--- src/rtl/timing_pulse_gen_pkg.sv ---
// rtl/timing_pulse_gen_pkg.sv - shared FSM state, cycle geometry and strobe-phase constants
package agc_timing_pkg;

  typedef enum logic [1:0] {
    ST_HOLD = 2'd0,
    ST_RUN  = 2'd1,
    ST_STOP = 2'd2
  } tpg_state_e;

  localparam int N_PHASES  = 4;
  localparam int N_TPULSES = 12;

  localparam logic [1:0] PH_LAST = 2'(N_PHASES - 1);
  localparam logic [3:0] TP_LAST = 4'(N_TPULSES - 1);

  // Phase index (0 = P01) in which each active-low strobe is asserted
  localparam logic [1:0] CT_PH       = 2'd0;
  localparam logic [1:0] RT_PH_FIRST = 2'd1;
  localparam logic [1:0] RT_PH_LAST  = 2'd2;
  localparam logic [1:0] WT_PH       = 2'd2;
  localparam logic [1:0] TT_PH       = 2'd3;

endpackage

--- src/rtl/timing_pulse_gen_mstrt_sync_edge.sv ---
// rtl/timing_pulse_gen_mstrt_sync_edge.sv - two-flop synchronizer and rising-edge detector for MSTRT
module mstrt_sync_edge (
  input  logic CLOCK,
  input  logic rst,
  input  logic i_async,
  output logic o_rise
);

  logic r_s1;
  logic r_s2;
  logic r_s3;

  always_ff @(posedge CLOCK) begin
    if (rst) begin
      r_s1 <= 1'b0;
      r_s2 <= 1'b0;
      r_s3 <= 1'b0;
    end else begin
      r_s1 <= i_async;
      r_s2 <= r_s1;
      r_s3 <= r_s2;
    end
  end

  assign o_rise = r_s2 & ~r_s3;

endmodule

--- src/rtl/timing_pulse_gen.sv ---
// rtl/timing_pulse_gen.sv - four-phase / twelve-pulse MCT timing generator with restart hold and single-MCT stepping
module timing_pulse_gen
  import agc_timing_pkg::*;
#(
  parameter int MCT_CNT_W = 8
) (
  input  logic                 CLOCK,
  input  logic                 rst,
  input  logic                 STRT2,
  input  logic                 MSTP,
  input  logic                 MSTRT,
  output logic                 P01,
  output logic                 P02,
  output logic                 P03,
  output logic                 P04,
  output logic                 P04_,
  output logic                 T01_,
  output logic                 T02_,
  output logic                 T03_,
  output logic                 T04_,
  output logic                 T05_,
  output logic                 T06_,
  output logic                 T07_,
  output logic                 T08_,
  output logic                 T09_,
  output logic                 T10_,
  output logic                 T11_,
  output logic                 T12_,
  output logic                 CT_,
  output logic                 RT_,
  output logic                 WT_,
  output logic                 TT_,
  output logic                 MT,
  output logic [MCT_CNT_W-1:0] MCTCNT,
  output logic                 RUNNING
);

  tpg_state_e           r_state, w_state_nxt;
  logic [1:0]           r_ph, w_ph_nxt;
  logic [3:0]           r_tp, w_tp_nxt;
  logic                 r_step, w_step_nxt;
  logic [MCT_CNT_W-1:0] r_mctcnt, w_mctcnt_nxt;
  logic                 w_mstrt_rise;

  logic [3:0]  r_p, w_p_nxt;
  logic [11:0] r_t_n, w_t_n_nxt;
  logic        r_ct_n, r_rt_n, r_wt_n, r_tt_n, r_mt, r_running;
  logic        w_ct_n, w_rt_n, w_wt_n, w_tt_n, w_mt, w_run;

  mstrt_sync_edge u_mstrt_sync (
    .CLOCK   (CLOCK),
    .rst     (rst),
    .i_async (MSTRT),
    .o_rise  (w_mstrt_rise)
  );

  always_ff @(posedge CLOCK) begin
    if (rst) begin
      r_state  <= ST_HOLD;
      r_ph     <= '0;
      r_tp     <= '0;
      r_step   <= 1'b0;
      r_mctcnt <= '0;
    end else begin
      r_state  <= w_state_nxt;
      r_ph     <= w_ph_nxt;
      r_tp     <= w_tp_nxt;
      r_step   <= w_step_nxt;
      r_mctcnt <= w_mctcnt_nxt;
    end
  end

  always_comb begin
    w_state_nxt  = r_state;
    w_ph_nxt     = r_ph;
    w_tp_nxt     = r_tp;
    w_step_nxt   = r_step;
    w_mctcnt_nxt = r_mctcnt;
    if (STRT2) begin
      w_state_nxt = ST_HOLD;
      w_ph_nxt    = '0;
      w_tp_nxt    = '0;
      w_step_nxt  = 1'b0;
    end else begin
      case (r_state)
        ST_HOLD: begin
          w_ph_nxt    = '0;
          w_tp_nxt    = '0;
          w_state_nxt = MSTP ? ST_STOP : ST_RUN;
        end
        ST_RUN: begin
          if (r_ph == PH_LAST) begin
            w_ph_nxt = '0;
            if (r_tp == TP_LAST) begin
              // MCT boundary: the only point where a stop request is honoured
              w_tp_nxt     = '0;
              w_mctcnt_nxt = r_mctcnt + 1'b1;
              w_step_nxt   = 1'b0;
              if (MSTP) begin
                w_state_nxt = ST_STOP;
              end
            end else begin
              w_tp_nxt = r_tp + 4'd1;
            end
          end else begin
            w_ph_nxt = r_ph + 2'd1;
          end
        end
        ST_STOP: begin
          w_ph_nxt = '0;
          w_tp_nxt = '0;
          if (!MSTP) begin
            w_state_nxt = ST_RUN;
          end else if (w_mstrt_rise) begin
            w_step_nxt  = 1'b1;
            w_state_nxt = ST_RUN;
          end
        end
        default: begin
          w_state_nxt = ST_HOLD;
          w_ph_nxt    = '0;
          w_tp_nxt    = '0;
        end
      endcase
    end
  end

  // Outputs are decoded from next-state values so they register in step with the FSM
  always_comb begin
    w_run     = (w_state_nxt == ST_RUN);
    w_p_nxt   = w_run ? (4'b0001 << w_ph_nxt) : 4'b0000;
    w_t_n_nxt = w_run ? ~(12'h001 << w_tp_nxt) : 12'hFFF;
    w_ct_n    = ~(w_run && (w_ph_nxt == CT_PH));
    w_rt_n    = ~(w_run && (w_ph_nxt >= RT_PH_FIRST) && (w_ph_nxt <= RT_PH_LAST));
    w_wt_n    = ~(w_run && (w_ph_nxt == WT_PH));
    w_tt_n    = ~(w_run && (w_ph_nxt == TT_PH));
    w_mt      = w_run && (w_ph_nxt == PH_LAST) && (w_tp_nxt == TP_LAST);
  end

  always_ff @(posedge CLOCK) begin
    if (rst) begin
      r_p       <= 4'b0000;
      r_t_n     <= 12'hFFF;
      r_ct_n    <= 1'b1;
      r_rt_n    <= 1'b1;
      r_wt_n    <= 1'b1;
      r_tt_n    <= 1'b1;
      r_mt      <= 1'b0;
      r_running <= 1'b0;
    end else begin
      r_p       <= w_p_nxt;
      r_t_n     <= w_t_n_nxt;
      r_ct_n    <= w_ct_n;
      r_rt_n    <= w_rt_n;
      r_wt_n    <= w_wt_n;
      r_tt_n    <= w_tt_n;
      r_mt      <= w_mt;
      r_running <= w_run;
    end
  end

  assign P01     = r_p[0];
  assign P02     = r_p[1];
  assign P03     = r_p[2];
  assign P04     = r_p[3];
  assign P04_    = ~r_p[3];
  assign T01_    = r_t_n[0];
  assign T02_    = r_t_n[1];
  assign T03_    = r_t_n[2];
  assign T04_    = r_t_n[3];
  assign T05_    = r_t_n[4];
  assign T06_    = r_t_n[5];
  assign T07_    = r_t_n[6];
  assign T08_    = r_t_n[7];
  assign T09_    = r_t_n[8];
  assign T10_    = r_t_n[9];
  assign T11_    = r_t_n[10];
  assign T12_    = r_t_n[11];
  assign CT_     = r_ct_n;
  assign RT_     = r_rt_n;
  assign WT_     = r_wt_n;
  assign TT_     = r_tt_n;
  assign MT      = r_mt;
  assign MCTCNT  = r_mctcnt;
  assign RUNNING = r_running;

endmodule

--- config.mk ---
export PLATFORM = asap7
export DESIGN_NAME = timing_pulse_gen
export DESIGN_NICKNAME = d
export VERILOG_FILES = /design/src/rtl/timing_pulse_gen_pkg.sv /design/src/rtl/timing_pulse_gen_mstrt_sync_edge.sv /design/src/rtl/timing_pulse_gen.sv
export SDC_FILE = /design/constraint.sdc
export NUM_CORES = 1
export LEC_CHECK = 0
export BUFFER_PORTS_ARGS = -buffer_cell BUFx2_ASAP7_75t_R
export CAP_MARGIN = 30
export CORE_MARGIN = 1
export CORE_UTILIZATION = 49
export CORNER = TC
export DETAILED_ROUTE_END_ITERATION = 8
export GPL_TIMING_DRIVEN = 0
export PLACE_DENSITY = 0.75
export SYNTH_ARGS = -nofsm -noshare
export SYNTH_HDL_FRONTEND = slang
export SYNTH_HIERARCHICAL = 1
export SYNTH_MINIMUM_KEEP_SIZE = 0
export SYNTH_SLANG_ARGS = --single-unit
export TNS_END_PERCENT = 5
--- constraint.sdc ---
# times in ps, capacitances in fF
create_clock -name CLOCK -period 270 [get_ports CLOCK]
set_input_delay 0 -clock CLOCK [delete_from_list [all_inputs] [get_ports CLOCK]]
set_output_delay 0 -clock CLOCK [all_outputs]
set_load 0.5 [all_outputs]
# Word level (Yosys, flattened, before mapping)
# Cells that the tools add are included.
[word_totals]
out_inout_bits = 31
reg_bits = 41
elab_cells = 65
input_bits = 5
[op_classes]
n_mux = 15
magnitude_cmp = 2
n_eq_ne = 8
n_bitwise = 10
n_reduce_logical = 10
add_sub_neg = 3
n_shift = 2
[op_table]
columns = ["cell", "count"]
rows = [
  ["2-to-1 mux 2 bit", 10],
  ["2-to-1 mux 4 bit", 4],
  ["inverter 12 bit", 1],
  ["<< shifter 1 x 4 -> 12 bit (first input constant)", 1],
  ["adder 8 x 1 -> 8 bit (second input constant)", 1],
  ["equality test 2 bit (second input constant)", 4],
  ["equality test 4 bit (second input constant)", 2],
  ["inverter 1 bit", 8],
  ["logical AND 1 bit", 6],
  ["case mux 2 bit (3 select lines)", 1],
  ["adder 4 x 1 -> 4 bit (second input constant)", 1],
  ["equality test 2 x 1 -> 1 bit (second input constant)", 2],
  ["logical NOT 2 bit", 2],
  ["AND reduction 4 bit", 1],
  ["<< shifter 1 x 2 -> 4 bit (first input constant)", 1],
  ["adder 2 x 1 -> 2 bit (second input constant)", 1],
  [">= comparator 2 x 1 -> 1 bit (second input constant)", 1],
  ["<= comparator 2 bit (second input constant)", 1],
  ["OR reduction 2 bit", 1],
  ["bitwise AND 1 bit", 1],
]

# Longest topological paths before layout
# Gate-level depths: netlist (run 1).
[depth]
ltp_word = 10
depth_mapped = 7
depth_no_buf = 7

# Hierarchy
# Netlist (run 1), hierarchy kept.
[by_module_without_submodules]
columns = ["module", "seq_area_each_um2", "area_each_um2", "instances", "cells_per_inst"]
rows = [
  ["timing_pulse_gen", 10.789, 22.205, 1, 171],
  ["mstrt_sync_edge", 0.875, 1.443, 1, 9],
]

# Worst setup path before layout (run 1)
# No wires, ideal clock.
[synth_path]
kind = "register -> register"
startpoint = "register r_ph[0]"
endpoint = "register r_mctcnt[3], in the netlist MCTCNT[3]"
setup_ps = 20.2
path_stages_with_launch = 8
arrival_time_ps = 277.2
required_ps = 249.8
setup_slack_ps = -27.5
n_path_buf = 2
cell_sequence = "DFFHQNx1 BUFx6f OR4x1 BUFx6f OR3x2 OR4x2 OAI21x1 AND3x2"
[synth_between]
elab_chain_cells = 2
[synth_lines]
columns = ["item", "line_no", "rtl"]
rows = [
  ["from (decl)", "timing_pulse_gen.sv:39", "logic [1:0] r_ph, w_ph_nxt;"],
  ["from (signal assigned)", "timing_pulse_gen.sv:66", "r_ph <= w_ph_nxt;"],
  ["equality test 2 bit", "timing_pulse_gen.sv:92", "if (r_ph == PH_LAST) begin"],
  ["AND reduction 4 bit (no line)", "--", ""],
  ["to (signal assigned)", "timing_pulse_gen.sv:69", "r_mctcnt <= w_mctcnt_nxt;"],
  ["to (decl)", "timing_pulse_gen.sv:42", "logic [MCT_CNT_W-1:0] r_mctcnt, w_mctcnt_nxt;"],
]
# Every way passes these cells.
# A chain may end at the register's enable or synchronous reset.

# Final worst setup path (run 1)
[layout_path]
startpoint = "register r_state[1]"
endpoint = "register r_mctcnt[6], in the netlist MCTCNT[6]"
[layout_between]
elab_chain_cells = 2
[layout_lines]
columns = ["item", "line_no", "rtl"]
rows = [
  ["from (decl)", "timing_pulse_gen.sv:38", "tpg_state_e r_state, w_state_nxt;"],
  ["from (signal assigned)", "timing_pulse_gen.sv:65", "r_state <= w_state_nxt;"],
  ["equality test 2 x 1 -> 1 bit", "--", ""],
  ["AND reduction 4 bit (no line)", "--", ""],
]
# Every way passes these cells.

==> results of run 1 <==
-- timing repair --
item                       in CTS  in global routing
hold endpoints to repair        9                  0
setup endpoints to repair      15                 21
resized for setup               2                  1
pin swaps                       4                  5
hold buffers                   11                  0
setup buffers                   6                  4
-- layout make-up --
type	count	share of cell area, %
sequential	40	39.7
multi-input combinational	91	31.9
timing repair buffer	56	14.6
inverter	43	6.45
tap	50	4.97
clock buffer	5	1.24
buffer	2	0.645
clock inverter	2	0.497
-- per-stage QoR --
step           total power [mW]  setup WS [ps]  setup TNS [ps]  cell area, sq um  hold slack [ps]
2_1_floorplan             0.192          -24.7            -136              23.6            -4.50
3_3_place_gp              0.196          -33.8            -274              27.7             22.1
3_5_place_dp              0.196          -33.0            -283              27.7             22.7
4_1_cts                   0.270          -21.3            -131              29.5             1.82
5_1_grt                   0.277          -6.43           -6.43              29.4             1.45
6_report                  0.269          0.732               0              29.4             3.04
-- kinds of logic after synthesis --
kind of cell           count (synthesis)  synth area share [%]
AO/OA/AOI/OAI                         15                  7.09
buffers and inverters                 49                  11.2
flip-flops                            40                  49.3
AND/OR/NAND/NOR                       70                  28.2
XOR/XNOR                               6                  4.25
-- critical path, stage by stage (launching register included) --
cell and delay, ps:
DFFHQNx1 69, INVx1 19, OR3x1 41, BUFx4f 32, OR4x1 52, OAI21x1 16
AND3x2 29
-- synth_stat cells --
cell type / n / area, sq um
AND2x2: 7 / 0.612
AND2x4: 4 / 0.583
AND3x1: 9 / 0.787
AND3x2: 3 / 0.306
AND4x1: 2 / 0.204
AO21x1: 4 / 0.350
AOI211x1: 1 / 0.175
AOI21x1: 1 / 0.117
BUFx2: 1 / 0.0729
BUFx4f: 2 / 0.233
BUFx6f: 3 / 0.437
DFFHQNx1: 40 / 11.7
INVx1: 42 / 1.84
INVx2: 1 / 0.0583
NAND2x1: 15 / 1.31
NAND3x1: 1 / 0.160
NOR2x1: 10 / 0.875
OA211x2: 2 / 0.233
OA21x2: 1 / 0.102
OAI21x1: 6 / 0.700
OR2x2: 2 / 0.175
OR3x1: 9 / 0.787
OR3x2: 1 / 0.102
OR4x1: 4 / 0.408
OR4x2: 1 / 0.117
OR5x1: 2 / 0.233
XNOR2x1: 3 / 0.525
XNOR2x2: 1 / 0.160
XOR2x2: 2 / 0.321
-- worst max-delay path by stage --
stage | from | endpoint | slack [ps]
finish | r_state[1]$_SDFF_PP0_ | MCTCNT[6]$_SDFFE_PP0P_ | 0.7
global route | r_state[1]$_SDFF_PP0_ | MCTCNT[6]$_SDFFE_PP0P_ | -6
CTS | r_ph[1]$_SDFF_PP0_ | MCTCNT[3]$_SDFFE_PP0P_ | -21
detailed placement | r_ph[1]$_SDFF_PP0_ | MCTCNT[6]$_SDFFE_PP0P_ | -33
global placement | r_ph[1]$_SDFF_PP0_ | MCTCNT[3]$_SDFFE_PP0P_ | -34
floorplan | r_ph[1]$_SDFF_PP0_ | MCTCNT[3]$_SDFFE_PP0P_ | -25
-- sequential cells by signal, indices dropped and copies added (netlist names) --
| name | flops |
|---|---|
| RT_ | 1 |
| r_state | 2 |
| MCTCNT | 8 |
| r_t_n | 12 |
| u_mstrt_sync/r_s2 | 1 |
| u_mstrt_sync/r_s3 | 1 |
| WT_ | 1 |
| CT_ | 1 |
| MT | 1 |
| TT_ | 1 |
| u_mstrt_sync/r_s1 | 1 |
| r_p | 4 |
| r_ph | 2 |
| r_tp | 4 |
-- report_power, final --
group	total [mW]	internal [mW]	switching [mW]	leakage [nW]
registers	0.176	0.175	0.00114	8.68
logic	0.0151	0.00755	0.00749	19.5
clock network	0.0772	0.0221	0.0551	0.495
-- layer usage --
metal,vias to the layer above,track usage [%]
M7,-,0
M6,0,0
M5,0,2.14
M4,20,3.52
M3,73,10.6
M2,732,12.5
M1,663,-
==> summary.md, run 1 <==
| Metric | Value |
|---|---|
| Outcome | `finished, final reports clean` |
| CTS Buffer Depth | `2` |
| MaxCap Viol Count | `0` |
| Global-route wire length before repair | `between 500 and 600 um` |
| DR WL M3 | `162 um` |
| R2R setup slack | `0.7 ps` |
| CP arrival | `just over 300 ps` |
| Static Leak | `~29 nW` |
| Post-route core utilization | `~63%` |
| Hold Path Cell Cnt | `4` |
| Wire per inst | `1.21 um` |
| Hold EP | `MCTCNT[1]$_SDFFE_PP0P_` |
| Max_slew headroom | `roughly four fifths` |
| Fin nets | `around 240` |
| H-tree levels | `2` |
| Min cycle time layout | `around 270 ps` |
| Post-synthesis register bit count | `40` |
| I/O Pins | `36` |
| Via density | `approximately 5.1` |
| Max Slew Vio Count | `0` |
| Clock Latency Late Sink | `53 ps` |
| GRT overflow | `0` |
| Vias in the first global route | `between 1000 and 1500` |
| WP data required | `around 310 ps` |
| # clock sinks | `40` |
| # DRC | `0` |
| Post-Synthesis Cell Area | `around 24 sq um` |
| CTS tree | `done` |
| Commonest non-fill, non-tap cell in the layout | `BUFx2` |
| Initial DRC count | `21` |
| Total core area | `between 40 and 50 sq um` |
| Clock Tree Root | `BUFx2` |
| IR drop worst, VDD | `1680 uV` |
| Synth Instances | `between 150 and 200` |
| Remaining antenna violation count after routing | `0` |
| FP Rows | `25` |
| Fmax | `~3700 MHz` |
| Unrepaired setup endpoints after global routing | `true` |
| Hold Crit Start | `rst` |
| Commonest cells after routing, fill and taps aside | `52 x BUFx2, 42 x INVx1, 40 x DFFHQNx1` |
| Area Growth Syn to Fin | `24.2%` |
| Global placer's final weighted congestion | `0.494` |
| DP Wirelength | `between 200 and 250 um` |
| Synthesized area per cell | `roughly 0.13 sq um` |
| Netlist cell types | `29` |
| Final WL | `between 300 and 400 um` |
| Worst-path fanout max | `10` |
| Global-route usage over all layers | `about 5.8%` |
| DR top layer | `M5` |
| Reg area | `between 10 and 15 sq um` |
| Vias | `1488` |
| Final Hold Fails | `0` |
| Largest net degree at the start of global routing | `13` |
| Register-to-Register Path Depth | `6` |
| Worst min-delay path class | `in2reg` |
| Clock-pin slew on the worst setup and hold paths | `36 ps` |
| Ratio of cells with drive above 1 in the final layout | `about two fifths` |
| CTS Buf Count | `5` |
| Final period utilization | `between 90% and 100%` |
| Number of setup violations in the final report | `0` |
| Power Density | `9150 nW/um^2` |
| DRT Pass-1 Iters | `2` |
| Layout Skew | `roughly 4.6 ps` |
| Final Non-Filler Cells | `289` |
| Warnings, synthesis | `33` |
| Crit Path Category | `reg2reg` |
| FF-to-FF End | `MCTCNT[6]$_SDFFE_PP0P_` |
| WL M2 | `between 100 and 150 um` |
| Quantity of I/O buffers inserted on ports | `35` |
| Net count after synthesis | `between 150 and 200` |
| Worst-margin pin slew | `between 60 and 70 ps` |
| Post-synthesis sequential area ratio | `49.3%` |
| Die span in y | `8.95 um` |
| Reg-to-Reg Start | `r_state[1]$_SDFF_PP0_` |
| DP Cell Count | `about 270` |
| Crit. End Element | `flip-flop` |
| Initial Utilization | `between 50% and 60%` |
| Multi-input logic area | `approximately 9.4 sq um` |
| M4 routed WL | `approximately 43 um` |
| Die X | `approximately 8.9 um` |
| Die footprint | `between 80 and 90 sq um` |
| N_diodes | `0` |
| Type of origin of the critical path | `flip-flop` |
| Fill cell count | `267` |
Note: power is estimated with default switching activity, not from simulation.
==> inputs of run 2 (changes only) <==
REMOVE_ABC_BUFFERS = 1   (was unset)
==> run 2 against run 1 <==
  * The run now ends with setup timing unresolved
  * Combinational power is 6% lower
  * Clock power up 22%
  * Wire length shrank 4.6%
  * Hold slack better by 2.7 ps
  * Count of clock-buffer cells in the layout rose by 2
  * Worst setup slack lost 4.0 ps
  * Die area unchanged
  * Flip-flop and latch count unchanged
  * Largest power group unchanged
==> summary.md, run 2 (synthesis results as in run 1) <==
| Metric | Value |
|---|---|
| Outcome | `finished, violations left` |
| Failing checks | `setup timing` |
| Worst-path fanout max | `8` |
| Layout Skew | `around 4.6 ps` |
| CP arrival | `between 300 and 400 ps` |
| Ratio of cells with drive above 1 in the final layout | `around two fifths` |
| Unrepaired setup endpoints after global routing | `true` |
| Crit. End Element | `flip-flop` |
| H-tree levels | `2` |
| Clock-pin slew on the worst setup and hold paths | `35 ps` |
| DR top layer | `M5` |
| CTS Buffer Depth | `2` |
| I/O Pins | `36` |
| Vias | `around 1500` |
| DRT Pass-1 Iters | `4` |
| Final setup margin | `-3.27 ps` |
| # clock sinks | `40` |
| Die span in y | `a little under 9 um` |
| Quantity of I/O buffers inserted on ports | `35` |
| Commonest non-fill, non-tap cell in the layout | `BUFx2` |
| Number of setup violations in the final report | `2` |
| Power Density | `around 10000 nW/um^2` |
| Worst min-delay path class | `in2reg` |
| Max reg flops | `12` |
| Final Hold Fails | `0` |
| Max_slew headroom | `roughly 82%` |
| # DRC | `0` |
| Wire per inst | `around 1.2 um` |
| WP data required | `a little over 300 ps` |
| DR WL M3 | `between 150 and 200 um` |
| Global placer's final weighted congestion | `0.486` |
| DP Wirelength | `between 200 and 250 um` |
| Die X | `between 8 and 9 um` |
| CTS tree | `done` |
| MaxCap Viol Count | `0` |
| Clock Tree Root | `BUFx2` |
| Commonest cells after routing, fill and taps aside | `52 x BUFx2, 42 x INVx1, 37 x DFFHQNx1` |
| Cell area after layout | `between 20 and 30 sq um` |
| CTS Buf Count | `5` |
| Die footprint | `between 80 and 90 sq um` |
| Global-route wire length before repair | `approximately 580 um` |
| Via density | `5.14` |
| Max Slew Vio Count | `0` |
| Fin nets | `between 200 and 250` |
| Initial DRC count | `30` |
| GRT overflow | `0` |
| Largest Register | `r_t_n` |
| Setup Slack @ Placement | `-47.1 ps` |
| Post-route core utilization | `around 63%` |
| Worst-margin pin slew | `approximately 59 ps` |
| M4 routed WL | `roughly 38 um` |
| Setup TNS | `-5.53 ps` |
| FP Rows | `25` |
| WL M2 | `around 130 um` |
| Largest net degree at the start of global routing | `14` |
| Final WL | `roughly 340 um` |
| Final period utilization | `101%` |
| Global-route usage over all layers | `between 5 and 6%` |
| Area Growth Syn to Fin | `23.9%` |
| Vias in the first global route | `around 1400` |
| N_diodes | `0` |
| Fmax | `~3700 MHz` |
| Initial Utilization | `between 50% and 60%` |
| Total core area | `between 40 and 50 sq um` |
| Min cycle time layout | `273 ps` |
| Crit Path Category | `reg2reg` |
| Type of origin of the critical path | `flip-flop` |
| Remaining antenna violation count after routing | `0` |
| Static Leak | `28.5 nW` |
| Area after DPL | `~27 sq um` |
| IR drop worst, VDD | `2520 uV` |
| Clock Latency Late Sink | `53 ps` |
## run 2: routing by layer
| layer | vias up | GRT usage [%] |
|---|---|---|
| M1 | 658 | - |
| M2 | 735 | 12.2 |
| M3 | 63 | 10.7 |
| M4 | 19 | 3.04 |
| M5 | 0 | 2.25 |
| M6 | 0 | 0 |
| M7 | - | 0 |
## run 2: repair_timing
item,4_1_cts,5_1_grt
resized for setup,5,1
endpoints found under the hold margin,11,0
pin swaps,3,2
hold buffers,11,0
setup endpoints to repair,23,9
setup buffers,6,3
## run 2: per-stage QoR
step	total power [mW]	instances	hold slack, ps
2_1_floorplan	0.192	174	-4.50
3_3_place_gp	0.196	259	22.1
3_5_place_dp	0.196	259	22.1
4_1_cts	0.286	284	2.50
5_1_grt	0.294	287	1.94
6_report	0.285	287	5.73
## run 2: final timing paths
kind	start	to	slack (ps)	cells past startpoint
setup / recovery	r_tp[1]$_SDFF_PP0_	MCTCNT[6]$_SDFFE_PP0P_	-3	5
hold / removal	STRT2	CT_$_SDFF_PP1_	6	4
setup reg to reg	r_tp[1]$_SDFF_PP0_	MCTCNT[6]$_SDFFE_PP0P_	-3	5
hold reg to reg	u_mstrt_sync/r_s1$_SDFF_PP0_	u_mstrt_sync/r_s2$_SDFF_PP0_	49	1
## run 2: layout make-up
type | instances | area, sq um
fillers | 259 | 17.4
flip-flops and latches | 40 | 11.7
multi-input cells | 91 | 9.39
repair buffers | 55 | 4.14
inverters | 43 | 1.90
well taps | 50 | 1.46
clock buffers | 7 | 0.642
clock inverters | 1 | 0.0729
## run 2: power by group
group | total [mW] | switching (mW) | internal [mW]
registers | 0.177 | 0.00121 | 0.175
logic | 0.0142 | 0.00714 | 0.00706
clock network | 0.0945 | 0.0550 | 0.0395
total | 0.285 | 0.0634 | 0.222
## run 2: worst max-delay path, cell delays in order (launching register included)
cell      delay [ps]
DFFHQNx2          67
OR4x2             50
OR3x2             45
OR4x1             53
OAI21x1           16
AND3x2            29
==> inputs of run 3 (changes only) <==
CORE_UTILIZATION = 50   (was 49)
PLACE_DENSITY = 0.76   (was 0.75)
SYNTH_HIERARCHICAL = unset   (was 1)
SYNTH_MINIMUM_KEEP_SIZE = unset   (was 0)
==> run 3 against run 2 <==
  * The flow now finishes without violations
  * Hold slack better by 1.0 ps
  * Count of clock-buffer cells in the layout stayed put
  * Global-route usage is 0.74 points higher
  * Synthesized cell count is 11% higher
  * Core utilization hardly changed
  * Register-to-register slack better by 7 ps
  * Clock skew is 1.8 ps higher
  * Cell count is 4.9% higher
  * Area after synthesis is 11% higher
  * Critical path depth stayed put
  * Combinational power is 14% higher
  * Non-clock buffer count is 3 lower
  * Critical path type unchanged
  * Largest cell class unchanged
==> summary.md, run 3 <==
| Metric | Value |
|---|---|
| Die X | `~9 um` |
| Largest net degree at the start of global routing | `13` |
| CTS Buf Count | `5` |
| Fmax | `between 3000 and 4000 MHz` |
| Slowest stage delay, CP | `just under 70 ps` |
| Post-route core utilization | `62.8%` |
| CP cell instances | `BUFx3 > NOR3x1 > AND4x2 > AND5x1 > OA211x2` |
| Via density | `~6` |
| Final period utilization | `~99%` |
| Crit path launch | `r_ph[1]$_SDFF_PP0_` |
| Worst-margin pin slew | `59.8 ps` |
| Max Slew Vio Count | `0` |
| Area after DPL | `29.2 sq um` |
| DRT Pass-1 Iters | `2` |
| Worst min-delay path class | `in2reg` |
| GRT overflow | `0` |
| Final Hold Fails | `0` |
| Die footprint | `approximately 85 sq um` |
| Vias in the first global route | `~1700` |
| Synth area leaders | `DFFHQNx1 45%, INVx1 6.9%, NAND3x1 4.9%` |
| Commonest cells after routing, fill and taps aside | `50 x BUFx2, 41 x INVx1, 35 x DFFHQNx1` |
| Outcome | `finished, final reports clean` |
| Remaining antenna violation count after routing | `0` |
| Number of setup violations in the final report | `0` |
| Global-route wire length before repair | `just over 700 um` |
| Final setup margin | `approximately 3.8 ps` |
| Critical Path Sink | `MCTCNT[6]$_SDFFE_PP0P_` |
| Layout Skew | `6.39 ps` |
| Worst-path fanout max | `12` |
| WP data required | `312 ps` |
| Netlist cell types | `29` |
| Wire per inst | `between 1 and 1.5 um` |
| Unrepaired setup endpoints after global routing | `true` |
| Type of origin of the critical path | `flip-flop` |
| Total core area | `50.4 sq um` |
| Global placer's final weighted congestion | `0.500` |
| Warnings, synthesis | `1` |
| # DRC | `0` |
| Yosys top cell area share | `approximately 45%` |
| Most common cell in the synthesized netlist | `INVx1` |
| # clock sinks | `40` |
| Vias | `1802` |
| Post-synthesis register bit count | `40` |
| Clock Latency Late Sink | `approximately 54 ps` |
| Final Non-Filler Cells | `between 300 and 400` |
| Synthesized area per cell | `0.132 sq um` |
| Global-route usage over all layers | `around 6.5%` |
| Largest Register | `r_t_n` |
| Crit path buf inv count | `1` |
| CTS Buffer Depth | `2` |
| FP Rows | `26` |
| R2R setup slack | `4 ps` |
| DP Cell Count | `~280` |
| Power Density | `9140 nW/um^2` |
| Crit Path Category | `reg2reg` |
| I/O Pins | `36` |
| Setup Slack @ Placement | `-86.8 ps` |
| Initial DRC count | `12` |
| Synth Flop Type | `DFFHQNx1` |
| IR drop worst, VDD | `about 2400 uV` |
| CP arrival | `308 ps` |
| Post-synthesis sequential area ratio | `between 40 and 50%` |
| Setup TNS | `0 ps` |
| N_diodes | `0` |
| Max reg flops | `12` |
| Area Growth Syn to Fin | `21.0%` |
| FF-to-FF End | `MCTCNT[6]$_SDFFE_PP0P_` |
| Synth area leader | `DFFHQNx1` |
| CP top delay family | `simple AND/OR/NAND/NOR gates` |
| Cell area after layout | `about 32 sq um` |
| Register-to-Register Path Depth | `5` |
| Clock-pin slew on the worst setup and hold paths | `about 38 ps` |
| H-tree levels | `2` |
| MaxCap Viol Count | `0` |
| Post-Synthesis Cell Area | `between 20 and 30 sq um` |
| Reg-to-Reg Start | `r_ph[1]$_SDFF_PP0_` |
| CTS tree | `done` |
| Commonest non-fill, non-tap cell in the layout | `BUFx2` |
| Ratio of cells with drive above 1 in the final layout | `between 30% and 40%` |
| CP max stage cell | `DFFHQNx2` |
| Fin nets | `253` |
| Initial Utilization | `roughly half` |
| WP depth | `5` |
| Synth Instances | `199` |
| Top cells by count, synth | `41 x INVx1, 40 x DFFHQNx1, 13 x NOR2x1, 11 x AND3x1, 11 x OR3x1` |
| Clock Tree Root | `BUFx2` |
| Crit. End Element | `flip-flop` |
| DP Wirelength | `slightly above 300 um` |
| Die span in y | `approximately 9.2 um` |
| Quantity of I/O buffers inserted on ports | `35` |
| Static Leak | `just under 30 nW` |
| Share of flip-flops with an asynchronous set or reset | `0%` |
| Max_slew headroom | `81.3%` |
| Min cycle time layout | `~270 ps` |
| Final WL | `between 400 and 500 um` |
==> run 3: cell count changes after synthesis, sizes merged, moves of 3 or more <==
cell,before,now
AND4,2,5
AND5,0,6
AO21,4,7
BUF,6,10
NAND2,15,5
NAND3,1,10
NOR2,10,13
OAI21,6,3
XNOR2,4,0
==> run 3: layer usage <==
metal	vias to the layer above	wire length, um	GRT usage [%]
M1	753	-	-
M3	104	215	13.1
M7	-	0	0
M5	0	12	2.09
M4	17	48	3.09
M2	928	154	13.2
M6	0	0	0
==> run 3: cell type report <==
class / count / area (sq um)
Fill cell: 256 / 18.7
Sequential cell: 40 / 11.7
Multi-Input combinational cell: 107 / 11.7
Timing Repair Buffer: 52 / 4.14
Inverter: 42 / 1.85
Tap cell: 52 / 1.52
Clock buffer: 7 / 0.642
Clock inverter: 1 / 0.0729
==> run 3: timing repair <==
action,CTS,global route
gates resized for setup,6,3
hold endpoints to repair,11,0
setup endpoints to repair,27,12
pin swaps,2,1
hold buffers,9,0
setup buffers,6,2
==> run 3: how the worst min path moves through the flow <==
stage          slack (ps)                            to  depth (start not counted)  startpoint
2_1_floorplan          -5  u_mstrt_sync.r_s2$_SDFF_PP0_                          1         rst
3_3_place_gp           23  u_mstrt_sync.r_s1$_SDFF_PP0_                          2       MSTRT
3_5_place_dp           23  u_mstrt_sync.r_s1$_SDFF_PP0_                          2       MSTRT
4_1_cts                 4         r_state[1]$_SDFF_PP0_                          5       STRT2
5_1_grt                 7  u_mstrt_sync.r_s1$_SDFF_PP0_                          5       MSTRT
6_report                7         r_state[1]$_SDFF_PP0_                          5       STRT2
==> run 3: kinds of logic (layout without fill, tap and decap cells) <==
group	count (synthesis)	count (layout)	share of synthesized area, %
AO/OA/AOI/OAI	22	22	10.2
XOR/XNOR	1	1	0.613
buffers and inverters	52	102	10.9
flip-flops	40	40	44.6
AND/OR/NAND/NOR	84	84	33.8
==> run 3: power by group <==
group          internal [mW]  switching, mW
logic                0.00733        0.00883
clock network         0.0395         0.0562
registers              0.176        0.00154
total                  0.223         0.0666
==> run 3: metrics by stage <==
| stage | total power [mW] | hold WS (ps) |
|---|---|---|
| 2_1_floorplan | 0.193 | -4.50 |
| 3_3_place_gp | 0.198 | 22.8 |
| 5_1_grt | 0.296 | 6.56 |
| 4_1_cts | 0.291 | 4.18 |
| 6_report | 0.289 | 6.76 |
| 3_5_place_dp | 0.198 | 23.0 |
==> run 3: tightest hold or removal path, cell delays in order <==
cell	delay [ps]
BUFx2	14
BUFx2	22
OR2x2	23
AO21x1	15
AOI21x1	8
